## config.mk

```make
export PLATFORM = ihp-sg13g2
export DESIGN_NAME = mod_exp
export DESIGN_NICKNAME = d
export VERILOG_FILES = /design/src/rtl/rsa_pkg.sv /design/src/rtl/mod_mul_seq.sv /design/src/rtl/mod_exp.sv
export SDC_FILE = /design/constraint.sdc
export NUM_CORES = 1
export LEC_CHECK = 0
export BUFFER_PORTS_ARGS = -buffer_cell sg13g2_buf_2
export CAP_MARGIN = 20
export CORE_ASPECT_RATIO = 1.1
export CORE_MARGIN = 22
export CORE_UTILIZATION = 50
export DETAILED_ROUTE_END_ITERATION = 16
export HOLD_SLACK_MARGIN = 0.03
export PLACE_DENSITY = 0.68
export RECOVER_POWER = 100
export SYNTH_ARGS = -nofsm -noshare
export SYNTH_HDL_FRONTEND = slang
export SYNTH_SLANG_ARGS = --single-unit
export TNS_END_PERCENT = 50
```

## constraint.sdc

```tcl
create_clock -name clk -period 4.63 [get_ports clk]
set_clock_uncertainty 0.05 [all_clocks]
set_input_delay 0.6945 -clock clk [delete_from_list [all_inputs] [get_ports clk]]
set_output_delay 0.6945 -clock clk [all_outputs]
set_load 0.005 [all_outputs]
```

## src/rtl/rsa_pkg.sv

```systemverilog
// rsa_pkg: shared types and constants for the modular-exponentiation engine.
// Holds the operand width, top FSM state encoding and cycle-count constants
// (multiply-unit latency, per-mulmod cost and end-to-end latency helpers).
package rsa_pkg;

  localparam int WORD_W     = 32;
  localparam int IDX_W      = 5;
  // Multiply unit: start edge plus one edge per bit, done flag the cycle after.
  localparam int MM_LAT     = 33;
  // One issue cycle in the top FSM plus the unit latency.
  localparam int MULMOD_CYC = MM_LAT + 1;
  // Constant-time build: LOAD plus a square and a multiply for every bit.
  localparam int LAT_CONST  = MULMOD_CYC * 65 + 1;

  typedef enum logic [2:0] {
    IDLE,
    LOAD,
    SQR,
    MUL,
    FIN
  } state_t;

  // Data-dependent latency: LOAD + 32 squares + one multiply per set bit.
  function automatic int lat_var(input int popcnt);
    return MULMOD_CYC * (33 + popcnt) + 1;
  endfunction

endpackage

```

## src/rtl/mod_mul_seq.sv

```systemverilog
// mod_mul_seq: bit-serial modular multiply, mm_r = a*b mod n (requires a < n).
// Ports: clk, reset (async active-low), mm_start/a/b/n in; mm_done pulse, mm_r out.
// Operands latched when mm_start is sampled; 32 iterations MSB of b first; mm_done
// is high for one cycle after the last iteration and mm_r holds until next start.
module mod_mul_seq
  import rsa_pkg::*;
(
  input  logic              clk,
  input  logic              reset,
  input  logic              mm_start,
  input  logic [WORD_W-1:0] a,
  input  logic [WORD_W-1:0] b,
  input  logic [WORD_W-1:0] n,
  output logic              mm_done,
  output logic [WORD_W-1:0] mm_r
);

  logic [WORD_W-1:0] a_q, a_d;
  logic [WORD_W-1:0] b_q, b_d;
  logic [WORD_W-1:0] n_q, n_d;
  logic [WORD_W-1:0] r_q, r_d;
  logic [5:0]        cnt_q, cnt_d;
  logic              done_q, done_d;

  // 2r + a < 3n < 2^34, so two spare bits cover every intermediate value.
  logic [WORD_W+1:0] t;
  logic [WORD_W+1:0] n1;
  logic [WORD_W+1:0] n2;

  always_comb begin
    a_d    = a_q;
    b_d    = b_q;
    n_d    = n_q;
    r_d    = r_q;
    cnt_d  = cnt_q;
    done_d = 1'b0;
    t      = {1'b0, r_q, 1'b0} + (b_q[WORD_W-1] ? {2'b00, a_q} : '0);
    n1     = {2'b00, n_q};
    n2     = {1'b0, n_q, 1'b0};

    if (mm_start) begin
      a_d   = a;
      b_d   = b;
      n_d   = n;
      r_d   = '0;
      cnt_d = 6'(WORD_W);
    end else if (cnt_q != '0) begin
      // Subtracting n at most twice is the same as picking t-2n, t-n or t.
      if (t >= n2)      r_d = WORD_W'(t - n2);
      else if (t >= n1) r_d = WORD_W'(t - n1);
      else              r_d = WORD_W'(t);
      b_d    = {b_q[WORD_W-2:0], 1'b0};
      cnt_d  = cnt_q - 6'd1;
      done_d = (cnt_q == 6'd1);
    end
  end

  always_ff @(posedge clk or negedge reset) begin
    if (!reset) begin
      a_q    <= '0;
      b_q    <= '0;
      n_q    <= '0;
      r_q    <= '0;
      cnt_q  <= '0;
      done_q <= 1'b0;
    end else begin
      a_q    <= a_d;
      b_q    <= b_d;
      n_q    <= n_d;
      r_q    <= r_d;
      cnt_q  <= cnt_d;
      done_q <= done_d;
    end
  end

  assign mm_done = done_q;
  assign mm_r    = r_q;

endmodule

```

## src/rtl/mod_exp.sv

```systemverilog
// mod_exp: result = base^exp mod n by left-to-right square-and-multiply.
// Ports: clk, reset (async active-low), start/base/exp/n in; result/done/busy/err out.
// MOD_EXP_CONST_TIME_EN: run the multiply for every exponent bit (discarding it
// into a dummy register when the bit is 0) so latency does not depend on exp.
module mod_exp
  import rsa_pkg::*;
(
  input  logic              clk,
  input  logic              reset,
  input  logic              start,
  input  logic [WORD_W-1:0] base,
  input  logic [WORD_W-1:0] exp,
  input  logic [WORD_W-1:0] n,
  output logic [WORD_W-1:0] result,
  output logic              done,
  output logic              busy,
  output logic              err
);

  state_t            state_q, state_d;
  logic              issued_q, issued_d;
  logic [IDX_W-1:0]  idx_q, idx_d;
  logic [WORD_W-1:0] base_q, base_d;
  logic [WORD_W-1:0] exp_q, exp_d;
  logic [WORD_W-1:0] n_q, n_d;
  logic [WORD_W-1:0] b_r_q, b_r_d;
  logic [WORD_W-1:0] acc_q, acc_d;
  logic [WORD_W-1:0] result_q, result_d;
  logic              done_q, done_d;
  logic              err_q, err_d;
`ifdef MOD_EXP_CONST_TIME_EN
  logic [WORD_W-1:0] dummy_q, dummy_d;
`endif

  logic              mm_start;
  logic [WORD_W-1:0] mm_a;
  logic [WORD_W-1:0] mm_b;
  logic              mm_done;
  logic [WORD_W-1:0] mm_r;
  logic              mul_needed;

  mod_mul_seq u_mm (
    .clk      (clk),
    .reset    (reset),
    .mm_start (mm_start),
    .a        (mm_a),
    .b        (mm_b),
    .n        (n_q),
    .mm_done  (mm_done),
    .mm_r     (mm_r)
  );

  always_comb begin
    state_d  = state_q;
    issued_d = issued_q;
    idx_d    = idx_q;
    base_d   = base_q;
    exp_d    = exp_q;
    n_d      = n_q;
    b_r_d    = b_r_q;
    acc_d    = acc_q;
    result_d = result_q;
    done_d   = 1'b0;
    err_d    = err_q;
`ifdef MOD_EXP_CONST_TIME_EN
    dummy_d    = dummy_q;
    mul_needed = 1'b1;
`else
    mul_needed = exp_q[idx_q];
`endif
    mm_start = 1'b0;
    mm_a     = acc_q;
    mm_b     = acc_q;

    // Every mulmod state spends one cycle issuing, then waits for mm_done.
    if (state_q == LOAD || state_q == SQR || state_q == MUL) begin
      if (!issued_q) begin
        mm_start = 1'b1;
        issued_d = 1'b1;
      end else if (mm_done) begin
        issued_d = 1'b0;
      end
    end

    case (state_q)
      IDLE: begin
        // The done cycle still counts as busy, so a start there is dropped.
        if (start && !done_q) begin
          base_d   = base;
          exp_d    = exp;
          n_d      = n;
          err_d    = 1'b0;
          idx_d    = IDX_W'(WORD_W - 1);
          issued_d = 1'b0;
          if (n == '0) begin
            acc_d   = '0;
            state_d = FIN;
          end else begin
            state_d = LOAD;
          end
        end
      end
      LOAD: begin
        // 1*base reduces a base that may be >= n.
        mm_a = WORD_W'(1);
        mm_b = base_q;
        if (issued_q && mm_done) begin
          b_r_d   = mm_r;
          acc_d   = (n_q == WORD_W'(1)) ? '0 : WORD_W'(1);
          state_d = SQR;
        end
      end
      SQR: begin
        if (issued_q && mm_done) begin
          acc_d = mm_r;
          if (mul_needed)          state_d = MUL;
          else if (idx_q == '0)    state_d = FIN;
          else begin
            idx_d   = idx_q - IDX_W'(1);
            state_d = SQR;
          end
        end
      end
      MUL: begin
        mm_b = b_r_q;
        if (issued_q && mm_done) begin
`ifdef MOD_EXP_CONST_TIME_EN
          if (exp_q[idx_q]) acc_d   = mm_r;
          else              dummy_d = mm_r;
`else
          acc_d = mm_r;
`endif
          if (idx_q == '0) state_d = FIN;
          else begin
            idx_d   = idx_q - IDX_W'(1);
            state_d = SQR;
          end
        end
      end
      FIN: begin
        result_d = acc_q;
        err_d    = (n_q == '0);
        done_d   = 1'b1;
        state_d  = IDLE;
      end
      default: state_d = IDLE;
    endcase
  end

  always_ff @(posedge clk or negedge reset) begin
    if (!reset) begin
      state_q  <= IDLE;
      issued_q <= 1'b0;
      idx_q    <= '0;
      base_q   <= '0;
      exp_q    <= '0;
      n_q      <= '0;
      b_r_q    <= '0;
      acc_q    <= '0;
      result_q <= '0;
      done_q   <= 1'b0;
      err_q    <= 1'b0;
`ifdef MOD_EXP_CONST_TIME_EN
      dummy_q  <= '0;
`endif
    end else begin
      state_q  <= state_d;
      issued_q <= issued_d;
      idx_q    <= idx_d;
      base_q   <= base_d;
      exp_q    <= exp_d;
      n_q      <= n_d;
      b_r_q    <= b_r_d;
      acc_q    <= acc_d;
      result_q <= result_d;
      done_q   <= done_d;
      err_q    <= err_d;
`ifdef MOD_EXP_CONST_TIME_EN
      dummy_q  <= dummy_d;
`endif
    end
  end

  assign result = result_q;
  assign done   = done_q;
  assign err    = err_q;
  // done is registered out of FIN, so busy covers the done cycle via done_q.
  assign busy   = (state_q != IDLE) || done_q;

endmodule

```

## Word level (Yosys, flattened, before mapping)

Cells that the tools add are included.

- Equality and inequality tests: 13
- Add/subtract/negate cells: 5
- $lt $le $gt $ge: 3
- Bitwise gates (word level): 0
- Div/mod/pow operators: 0
- $mul: 0
- Muxes and demuxes: 45
- Shift-type cells: 0
- Reduce and logical (&&, ||, !) cells: 23

Operators with widths:

| cell | number |
|---|---|
| $mux W32 | 12 |
| $pmux W32 S3 | 1 |
| $logic_not A32 Y1 | 2 |
| $pmux W32 S2 | 1 |
| $sub A32 B32 Y32 | 2 |
| $add A33 B32 Y34 | 1 |
| $ge A34 B32 Y1 | 1 |
| $ge A34 B33 Y1 | 1 |
| $eq A32 B1 Y1 const B | 1 |
| $mux W5 | 5 |
| $mux W3 | 7 |
| $pmux W5 S3 | 1 |
| $mux W1 | 13 |
| $mux W6 | 2 |
| $pmux W3 S4 | 1 |
| $reduce_and A5 Y1 | 2 |
| $reduce_bool A3 Y1 | 3 |
| $ne A2 B1 Y1 const B | 4 |
| $eq A3 B2 Y1 const B | 2 |
| $eq A6 B1 Y1 const B | 1 |
| $lt A5 B6 Y1 const B | 1 |
| $ne A2 B2 Y1 const B | 3 |
| $reduce_and A2 Y1 | 3 |
| $reduce_bool A6 Y1 | 1 |
| other kinds (14) | 18 |

- Logic and storage cells: 106
- Memories kept: 0
- Bits of input ports: 99
- ROM bits: 0
- Flip-flop bits (word level): 338
- Bits in latches: 0
- Bits in writable memories: 0

## Depth between registers and ports, before layout

Gate-level depths: netlist of run 1.

- Depth after elaboration: 7
- Mapped depth: 32

## Modules after synthesis

Synthesis of run 1 repeated with hierarchy kept, for this count alone.

- Cell total of the unflattened synthesis: 2748
- Area, all modules: 41475.4 um^2

By module, submodules not included:

| module | area each (um^2) | seq. area each (um^2) | cells an instance | instances |
|---|---|---|---|---|
| mod_mul_seq | 24503.8 | 6613.5 | 1940 | 1 |
| mod_exp | 16971.6 | 9944.7 | 808 | 1 |

## Least setup slack after synthesis of run 1

Ideal clock, no wire load.

- Kind: register to register
- Start point: reg u_mm.r_q[0] (netlist: u_mm.mm_r[0])
- End point: reg u_mm.r_q[0] (netlist: u_mm.mm_r[0])
- Data required time: 4.442 ns
- Path buffers: 10
- Setup slack: 0.816 ns
- Stages on the path, launching flop included: 31
- Clock period less this slack: 3.814 ns
- Setup time: 0.138 ns
- Arrival time: 3.626 ns
- Cells stage by stage: dfrbpq_1 -> buf_16 -> nand3_1 -> a221oi_1 -> buf_8 -> o21ai_1 -> o21ai_1 -> buf_4 -> a221oi_1 -> buf_4 -> and2_2 -> or4_1 -> buf_4 -> nand2_2 -> nand4_1 -> nor4_1 -> or4_1 -> buf_8 -> o21ai_1 -> buf_4 -> a221oi_1 -> a221oi_1 -> or4_1 -> buf_4 -> and4_1 -> nor4_2 -> buf_8 -> buf_16 -> nand3_1 -> xnor2_1 -> a221oi_1

- Word-level cells in the longest chain between the ends: 6
- Elaborated cells between the ends (all ways): 7
- Those cells by class: 1 x add/sub; 2 x order compare; 4 x mux

Ends and longest elaborated chain:

| item | line | RTL |
|---|---|---|
| from (decl) | mod_mul_seq.sv:21 | `logic [WORD_W-1:0] r_q, r_d;` |
| from (signal assigned) | mod_mul_seq.sv:70 | `r_q <= r_d;` |
| $add A33 B32 Y34 * | mod_mul_seq.sv:37 | `t = {1'b0, r_q, 1'b0} + (b_q[WORD_W-1] ? {2'b00, a_q} : '0);` |
| $ge A34 B32 Y1 | mod_mul_seq.sv:50 | `else if (t >= n1) r_d = WORD_W'(t - n1);` |
| $mux W32 | mod_mul_seq.sv:50 |  |
| $mux W32 * | mod_mul_seq.sv:49 | `if (t >= n2) r_d = WORD_W'(t - n2);` |
| $mux W32 * | mod_mul_seq.sv:47 | `end else if (cnt_q != '0) begin` |
| $mux W32 * | mod_mul_seq.sv:41 | `if (mm_start) begin` |

Every way passes the cells marked *; elsewhere a longest branch is shown, timed or not. The select of a mux whose other input is x is not followed.
A chain may end at the register's enable or synchronous reset.

## Final worst setup path of run 1

- Start point: reg u_mm.a_q[1]
- End point: reg u_mm.r_q[0] (netlist: u_mm.mm_r[0])

- Word-level cells in the longest chain between the ends: 7
- Elaborated cells between the ends (all ways): 8
- Those cells by class: 1 x add/sub; 2 x order compare; 5 x mux

Ends and longest elaborated chain:

| item | line | RTL |
|---|---|---|
| from (decl) | mod_mul_seq.sv:18 | `logic [WORD_W-1:0] a_q, a_d;` |
| from (signal assigned) | mod_mul_seq.sv:60 | `a_q <= '0;` |
| from (signal assigned) | mod_mul_seq.sv:67 | `a_q <= a_d;` |
| $mux W32 * | mod_mul_seq.sv:37 |  |
| $add A33 B32 Y34 * | mod_mul_seq.sv:37 |  |
| $ge A34 B32 Y1 | mod_mul_seq.sv:50 |  |
| $mux W32 | mod_mul_seq.sv:50 |  |
| $mux W32 * | mod_mul_seq.sv:49 |  |
| $mux W32 * | mod_mul_seq.sv:47 |  |
| $mux W32 * | mod_mul_seq.sv:41 |  |

Marked as above.

==> impl_metrics.tcl, run 1 <==
set metrics [dict create \
    slew_violations 0 \
    drt_iter0_markers 1440 \
    worstSetupPathType "reg -> reg" \
    drv_fanout 0 \
    path_clk_slew_ns 0.03 \
    wl_metal2_um 45100 \
    place.gp.congestion 0.524 \
    post-dp-hpwl_um 69200 \
    final_cell_mix "354 x buf_1, 337 x dfrbpq_1, 275 x nand2_1" \
    cts_buffers 52 \
    die-height_um 340 \
    grt_usage_pct 10.4 \
    routed_wl_um 87600 \
    rows 78 \
    wl_per_cell_um 31.0 \
    core-area_um2 79300 \
    multi_input_area_um2 19700 \
    slew_headroom_pct 74.5 \
    dieWidth_um 313 \
    dr.pass1.iters 6 \
    io_buffers 133 \
    grt_pass1_wl_um 133000 \
    critPathMaxFanout 8 \
    n_antenna_cell 0 \
    clkLatencyLatePin_ns 0.28 \
    ir_worst_vdd_v 0.00665 \
    viasPerCell 7.01 \
    cp.arrival_ns 4.51 \
    drive_above_1_share_pct 7.07 \
    ys.flop_type "dfrbpq_1" \
    nFillCells 4399 \
    fin_hold_ws_ns 0.236 \
    overflow 0 \
    cts_sinks 338 \
    synth-seq-cells 338 \
    hold_path_class "reg -> reg" \
    final_common_cell "buf_1" \
    syn_to_final_growth_pct 9.00 \
    tightest_slew_ns 0.640 \
    nets 2924 \
    tritoncts "built" \
    ios 134 \
    synth_area_per_cell_um2 15.2 \
    dr_total_vias 19800 \
    crit_path_frequent_cell "a221oi_1" \
    start_util_pct 50.2 \
    slowest_stage "a221oi_1" \
    cts_buffer_depth 3 \
    regArea_um2 16600 \
    status "finished clean" \
    root_buffer "buf_16" \
    hold_viol 0 \
    start_kind "flip-flop" \
    final_cells 2829 \
    syn_nets 2711 \
    post-place-cells 2703 \
    n_tap_cell 0 \
    syn_inst 2612 \
    fmax_mhz 224 \
    ys_seq_area_share_pct 41.6 \
    wl_metal3_um 37200 \
    leakagePower_nw 2480 \
    cp-end-kind "flip-flop" \
    synth_cell_type_count 37 \
    drc 0 \
    antenna_found_initial 0 \
    period_needed_ns 4.46 \
    antenna_left 0 \
    maxCapViolations 0 \
    dieArea_um2 106000 \
    synth_area_um2 39800 \
    h-tree-depth 3 \
    cpPeakStageDelay_ns 0.27 \
    grt_pass1_vias 19100 \
    metal4_length_um 5210 \
    powerDensity_nw_per_um2 155 \
    synth_warnings 1 \
    grt_max_degree 9 \
    critical_path_required_ns 4.68 \
    period_share_pct 96.3 \
    setup_viol_count_final 0 \
]
[cell type report]
type	instances	share of cell area [%]
Multi-Input combinational cell	1821	45.5
Sequential cell	338	38.2
Inverter	135	1.70
Clock buffer	58	6.07
Timing Repair Buffer	477	8.57
[worst max-delay path, delay by kind of cell, from the launching register on]
family / cells / cell delay, ns
compound gates: 10 / 1.62
xor+xnor: 1 / 0.11
buf+inv: 8 / 0.99
flops: 1 / 0.25
mux: 1 / 0.17
simple gates: 8 / 1.07
[path summary, 6_finish.rpt]
path                            slack [ns]      endpoint        start  depth (start not counted)
worst max-delay path                  0.17  u_mm.mm_r[0]  u_mm.a_q[1]                         28
worst min-delay path                  0.24     result[0]    result[0]                          2
min in group asynchronous             1.01  u_mm.n_q[14]        reset                          2
max in group asynchronous             2.39     result[7]        reset                          6
worst max register to register        0.17  u_mm.mm_r[0]  u_mm.a_q[1]                         28
worst min register to register        0.24     result[0]    result[0]                          2
[sequential cells by signal, indices dropped and copies added, names as in the netlist]
signal and flops:
state_q 3, u_mm.mm_r 32, acc_q 32, err 1, base_q 32, exp_q 32
u_mm.a_q 32, b_r_q 32, n_q 32, issued_q 1, u_mm.b_q 32, result 32
u_mm.cnt_q 6, u_mm.mm_done 1, u_mm.n_q 32, idx_q 5, done 1
[repair_timing]
| item | in CTS | in global routing |
|---|---|---|
| resized for setup | 0 | 17 |
| endpoints found under the setup margin | 0 | 31 |
| setup buffers | 0 | 68 |
| hold endpoints to repair | 0 | 0 |
| hold buffers | 0 | 0 |
[per-layer routing]
layer / track usage [%] / share of wire (%) / vias to the layer above
Metal3: 16.0 / 43 / 767
Metal1: - / - / 9764
Metal4: 0.482 / 5.9 / 4
Metal2: 26.1 / 51 / 9305
Metal5: 0 / 0.081 / -
[Yosys cell counts, types with 29 or more instances]
| master | instances | area, um^2 |
|---|---|---|
| xor2_1 | 29 | 421 |
| nand3_1 | 107 | 971 |
| and2_1 | 70 | 635 |
| a221oi_1 | 80 | 1160 |
| o21ai_1 | 221 | 2000 |
| nor3_1 | 58 | 526 |
| dfrbpq_1 | 338 | 16600 |
| xnor2_1 | 101 | 1470 |
| or2_1 | 32 | 290 |
| nand2_1 | 275 | 2000 |
| nor2_1 | 153 | 1110 |
| nand4_1 | 42 | 457 |
| a22oi_1 | 100 | 1080 |
| nor4_1 | 31 | 337 |
| a21oi_1 | 165 | 1500 |
| nand2b_1 | 31 | 281 |
| buf_2 | 59 | 535 |
| mux2_1 | 192 | 3480 |
| inv_1 | 134 | 729 |
| buf_1 | 227 | 1650 |
[kinds of logic (layout without fill, tap and decap cells)]
kind of cell	Yosys count	after routing	synth area share [%]
DFF	338	338	41.6
xor gates and xnor gates	130	130	4.74
muxes	202	202	9.71
AOI/OAI and AO/OA	595	595	15.4
and+or+nand+nor	894	894	19.7
buffers and inverters	453	670	8.89
[stage by stage]
step	util (%)	power [mW]	setup TNS [ns]	cell area, um^2	setup slack [ns]
after detailed placement	50.8	4.06	0	40200	0.0910
after CTS	54.1	6.75	0	42900	0.0771
after global placement	50.8	4.05	0	40200	0.220
final	54.7	6.73	0	43400	0.173
after floorplan	-	3.98	0	39800	0.816
after global routing	54.7	6.86	-0.487	43400	-0.0739
[where the power goes]
group / total (mW) / switching (mW) / internal, mW
Clock: 2.70 / 0.883 / 1.82
Combinational: 0.0796 / 0.0514 / 0.0278
Sequential: 3.94 / 0 / 3.94
Total: 6.73 / 0.934 / 5.79
(Power assumes the default switching activity.)
==> run 2: changes to the inputs <==
- REMOVE_ABC_BUFFERS: default -> 1
==> run 2 against run 1 <==
Effect of this change:
- worst hold slack gained 0.0033 ns
- final area shrank 0.47%
- first-iteration DRC count shrank 2.2%
- clock power is essentially flat
- core utilization shrank 0.26 points
==> impl_metrics.tcl, run 2 (synthesis results as in run 1) <==
set metrics [dict create \
    cts_buffers 52 \
    dr_total_vias 19700 \
    hold_path_class "reg -> reg" \
    place.gp.congestion 0.521 \
    core-area_um2 79300 \
    multi_input_area_um2 19700 \
    grt_setup_unrepaired "true" \
    final_cells 2798 \
    drt_iter0_markers 1408 \
    hold_buffers 0 \
    cts_buffer_depth 3 \
    fmax_mhz 228 \
    grt_max_degree 9 \
    dr.pass1.iters 4 \
    grt_pass1_vias 19200 \
    post-place-cells 2714 \
    leakagePower_nw 2520 \
    n_antenna_cell 0 \
    powerDensity_nw_per_um2 157 \
    regArea_um2 16600 \
    routed_wl_um 88900 \
    start_kind "flip-flop" \
    status "finished clean" \
    wl_metal2_um 44800 \
    worstSetupPathType "reg -> reg" \
    drv_fanout 0 \
    worst_slack_ns 0.248 \
    period_share_pct 94.6 \
    antenna_found_initial 0 \
    nets 2893 \
    place_ws_ns 0.182 \
    drive_above_1_share_pct 6.83 \
    die-height_um 340 \
    dieArea_um2 106000 \
    hold_viol 0 \
    final_cell_mix "335 x dfrbpq_1, 327 x buf_1, 274 x nand2_1" \
    ir_worst_vdd_v 0.00350 \
    final_core_util_pct 54.5 \
    tightest_slew_ns 0.744 \
    clkLatencyLatePin_ns 0.29 \
    path_clk_slew_ns 0.03 \
    io_buffers 133 \
    critical_path_required_ns 4.72 \
    dieWidth_um 313 \
    period_needed_ns 4.38 \
    setup_viol_count_final 0 \
    grt_usage_pct 10.6 \
    n_tap_cell 0 \
    cts_sinks 338 \
    grt_pass1_wl_um 135000 \
    final_common_cell "dfrbpq_1" \
    rows 78 \
    antenna_left 0 \
    ios 134 \
    cp-end-kind "flip-flop" \
    overflow 0 \
    tritoncts "built" \
    wl_metal3_um 37900 \
    start_util_pct 50.2 \
    maxCapViolations 0 \
    cp.arrival_ns 4.47 \
    viasPerCell 7.04 \
    wl_per_cell_um 31.8 \
    slew_violations 0 \
    slew_headroom_pct 70.3 \
    syn_to_final_growth_pct 8.48 \
    drc 0 \
    critPathMaxFanout 8 \
    h-tree-depth 3 \
    metal4_length_um 6150 \
    nFillCells 4309 \
    post-dp-hpwl_um 70200 \
    root_buffer "buf_16" \
]
-- run 2: worst paths after layout --
path / to / slack, ns / cells past startpoint / startpoint
hold reg to reg: acc_q[0] / 0.24 / 2 / acc_q[0]
setup / recovery: u_mm.mm_r[25] / 0.25 / 27 / u_mm.a_q[1]
setup reg to reg: u_mm.mm_r[25] / 0.25 / 27 / u_mm.a_q[1]
min in group asynchronous: u_mm.n_q[17] / 0.78 / 1 / reset
max in group asynchronous: b_r_q[10] / 2.44 / 6 / reset
hold / removal: acc_q[0] / 0.24 / 2 / acc_q[0]
-- run 2: power breakdown --
group	switching, mW	internal (mW)
clock network	0.911	1.82
logic	0.0522	0.0277
registers	0	3.94
-- run 2: area by class of cell --
type / instances / share of cell area (%)
Multi-Input combinational cell: 1821 / 45.7
Inverter: 135 / 1.71
Sequential cell: 338 / 38.4
Timing Repair Buffer: 446 / 8.16
Clock buffer: 58 / 6.10
-- run 2: repair_timing --
item                       CTS  global route
setup buffers                0            26
setup endpoints to repair    0            32
resized for setup            0             6
-- run 2: layer usage --
metal   up-vias  GRT usage, %  share of wire [%]
Metal3      805          16.2                 43
Metal4       12         0.924                6.9
Metal2     9205          26.5                 50
Metal1     9676             -                  -
Metal5        -       0.00963              0.082
-- run 2: through the flow --
| stage | power [mW] | hold WS, ns | area (um^2) | setup TNS (ns) |
|---|---|---|---|---|
| finish | 6.76 | 0.240 | 43200 | 0 |
| global route | 6.88 | 0.255 | 43200 | -0.351 |
| CTS | 6.78 | 0.232 | 43000 | 0 |
| detailed placement | 4.06 | 0.224 | 40400 | 0 |
| global placement | 4.06 | 0.219 | 40400 | 0 |
| floorplan | 3.98 | 0.201 | 37000 | -65.10 |
-- run 2: worst max-delay path: stages, from the launching register on --
cell and delay [ns]:
dfrbpq_1 0.25, nand3_1 0.16, a221oi_1 0.19, buf_2 0.19
o21ai_1 0.11, o21ai_1 0.11, buf_2 0.12, a221oi_1 0.14
buf_1 0.10, and2_1 0.08, or4_1 0.28, buf_1 0.11
xnor2_1 0.14, nor4_1 0.18, a221oi_1 0.17, or4_1 0.23
o21ai_1 0.10, nand4_1 0.18, buf_4 0.12, nand4_1 0.05
and4_1 0.21, a221oi_1 0.13, nor4_2 0.22, buf_2 0.18
buf_1 0.14, nand2_1 0.08, xnor2_1 0.11, o21ai_1 0.10
==> run 3: changes to the inputs <==
==> constraint.sdc (replaced) <==
create_clock -name clk -period 4.63 [get_ports clk]
set_clock_uncertainty 0.05 [all_clocks]
set_input_delay 0 -clock clk [delete_from_list [all_inputs] [get_ports clk]]
set_output_delay 0 -clock clk [all_outputs]
set_load 0.005 [all_outputs]
==> run 3 against run 2 <==
Effect of this change:
- combinational power up 68%
- sequential share of layout area decreased by 1.4 points
- fmax increased by 1.0%
- register-to-register slack better by 0.04 ns
- worst hold slack worse by 0.018 ns
- setup slack improved by 0.045 ns
- final cell count rose by 3.3%
- critical endpoint is now u_mm.mm_r[31]
- critical path depth increased by 2
- largest power group unchanged
- sequential cell count did not move
- via count increased by 3.5%
- wire length increased by 3.6%
==> impl_metrics.tcl, run 3 (synthesis results as in run 1) <==
set metrics [dict create \
    status "finished clean" \
    io_buffers 133 \
    powerDensity_nw_per_um2 152 \
    antenna_found_initial 0 \
    cp.arrival_ns 4.42 \
    place.gp.congestion 0.527 \
    p_int_mw 5.84 \
    n_tap_cell 0 \
    nFillCells 4244 \
    drt_iter0_markers 1314 \
    syn_to_final_growth_pct 12.5 \
    swShare_pct 14.3 \
    start_util_pct 50.2 \
    hold_viol 0 \
    grt_pass1_wl_um 140000 \
    dieArea_um2 106000 \
    viasPerCell 7.06 \
    grt_pass1_vias 19700 \
    critical_path_required_ns 4.71 \
    maxCapViolations 0 \
    overflow 0 \
    dr.pass1.iters 5 \
    fmax_mhz 231 \
    start_kind "flip-flop" \
    die-height_um 340 \
    h-tree-depth 3 \
    cts_buffers 52 \
    cpPeakStageDelay_ns 0.26 \
    antenna_left 0 \
    core-area_um2 79300 \
    cts_sinks 338 \
    slew_violations 0 \
    p_comb_share_pct 2.0 \
    nets 2986 \
    final_core_util_pct 56.5 \
    routed_wl_um 92200 \
    wl_per_cell_um 31.9 \
    dieWidth_um 313 \
    period_share_pct 93.7 \
    worstSetupPathType "reg -> reg" \
    ios 134 \
    n_antenna_cell 0 \
    rows 78 \
    multi_input_area_um2 19700 \
    cts_buffer_depth 3 \
    power_switching_mw 0.974 \
    final_cells 2891 \
    crit_path_frequent_cell "buf_1" \
    critPathMaxFanout 8 \
    drv_fanout 0 \
    leakagePower_nw 2440 \
    period_needed_ns 4.34 \
    final_cell_mix "336 x dfrbpq_1, 317 x buf_1, 275 x nand2_1" \
    tightest_slew_ns 0.772 \
    cp-end-kind "flip-flop" \
    root_buffer "buf_16" \
    drive_above_1_share_pct 6.71 \
    clkPwrFrac_pct 40.1 \
    setup_viol_count_final 0 \
    regArea_um2 16600 \
    hold_path_class "in -> reg" \
    tritoncts "built" \
    dr_total_vias 20400 \
    p_seq_share_pct 57.9 \
    path_clk_slew_ns 0.03 \
    final_common_cell "dfrbpq_1" \
    grt_usage_pct 11.0 \
    grt_max_degree 9 \
    slew_headroom_pct 69.2 \
    post-dp-hpwl_um 69100 \
    drc 0 \
    post-place-cells 2705 \
    ir_worst_vdd_v 0.0183 \
    clkLatencyLatePin_ns 0.29 \
    slowest_stage "dfrbpq_2" \
]
run 3: worst paths after layout:
check / startpoint / to / slack (ns) / cells after the start
min reg2reg: u_mm.cnt_q[2] / u_mm.mm_done / 0.24 / 1
max in group asynchronous: reset / exp_q[29] / 3.01 / 7
max: u_mm.b_q[31] / u_mm.mm_r[31] / 0.29 / 29
min in group asynchronous: reset / result[24] / 0.26 / 2
max reg2reg: u_mm.b_q[31] / u_mm.mm_r[31] / 0.29 / 29
min: base[7] / base_q[7] / 0.22 / 3
run 3: critical path, delay by kind of cell (launching register included):
| kind | cells | cell delay [ns] |
|---|---|---|
| and+or+nand+nor | 12 | 1.57 |
| buffers and inverters | 9 | 1.23 |
| AOI/OAI and AO/OA | 7 | 0.92 |
| DFF | 1 | 0.26 |
| xor gates and xnor gates | 1 | 0.15 |
run 3: power groups by stage:
| stage | registers (mW) | logic, mW | clock network (mW) |
|---|---|---|---|
| finish | 3.94 | 0.135 | 2.73 |
| global route | 3.94 | 0.143 | 2.85 |
| CTS | 3.94 | 0.131 | 2.74 |
| detailed placement | 3.98 | 0.0802 | 0 |
| global placement | 3.98 | 0.0783 | 0 |
| floorplan | 3.98 | 0.000860 | 0 |
run 3: through the flow:
stage | TNS, ns | setup slack, ns | hold WS (ns) | power [mW] | area (um^2)
after floorplan | -65.10 | -2.29 | 0.0470 | 3.98 | 37000
after global placement | 0 | 0.219 | 0.142 | 4.05 | 40300
after detailed placement | 0 | 0.166 | 0.143 | 4.06 | 40300
after CTS | 0 | 0.132 | 0.128 | 6.82 | 44600
after global routing | -0.0589 | -0.0256 | 0.166 | 6.93 | 44800
final | 0 | 0.293 | 0.221 | 6.81 | 44800
run 3: what timing repair did:
action | in CTS | in global routing
hold endpoints to repair | 97 | 0
resized for setup | 0 | 4
setup endpoints to repair | 0 | 32
setup buffers | 0 | 30
hold buffers | 98 | 0
run 3: cell type report:
class / count / area share (%)
flip-flops and latches: 338 / 37.0
clock buffers: 58 / 5.88
multi-input cells: 1821 / 44.0
repair buffers: 539 / 11.5
inverters: 135 / 1.65
run 3: metal layers:
metal | track usage, % | vias to the layer above | routed length (um)
Metal4 | 0.987 | 20 | 6420
Metal5 | 0 | - | 122
Metal2 | 27.9 | 9601 | 47000
Metal1 | - | 9883 | -
Metal3 | 16.5 | 893 | 38600
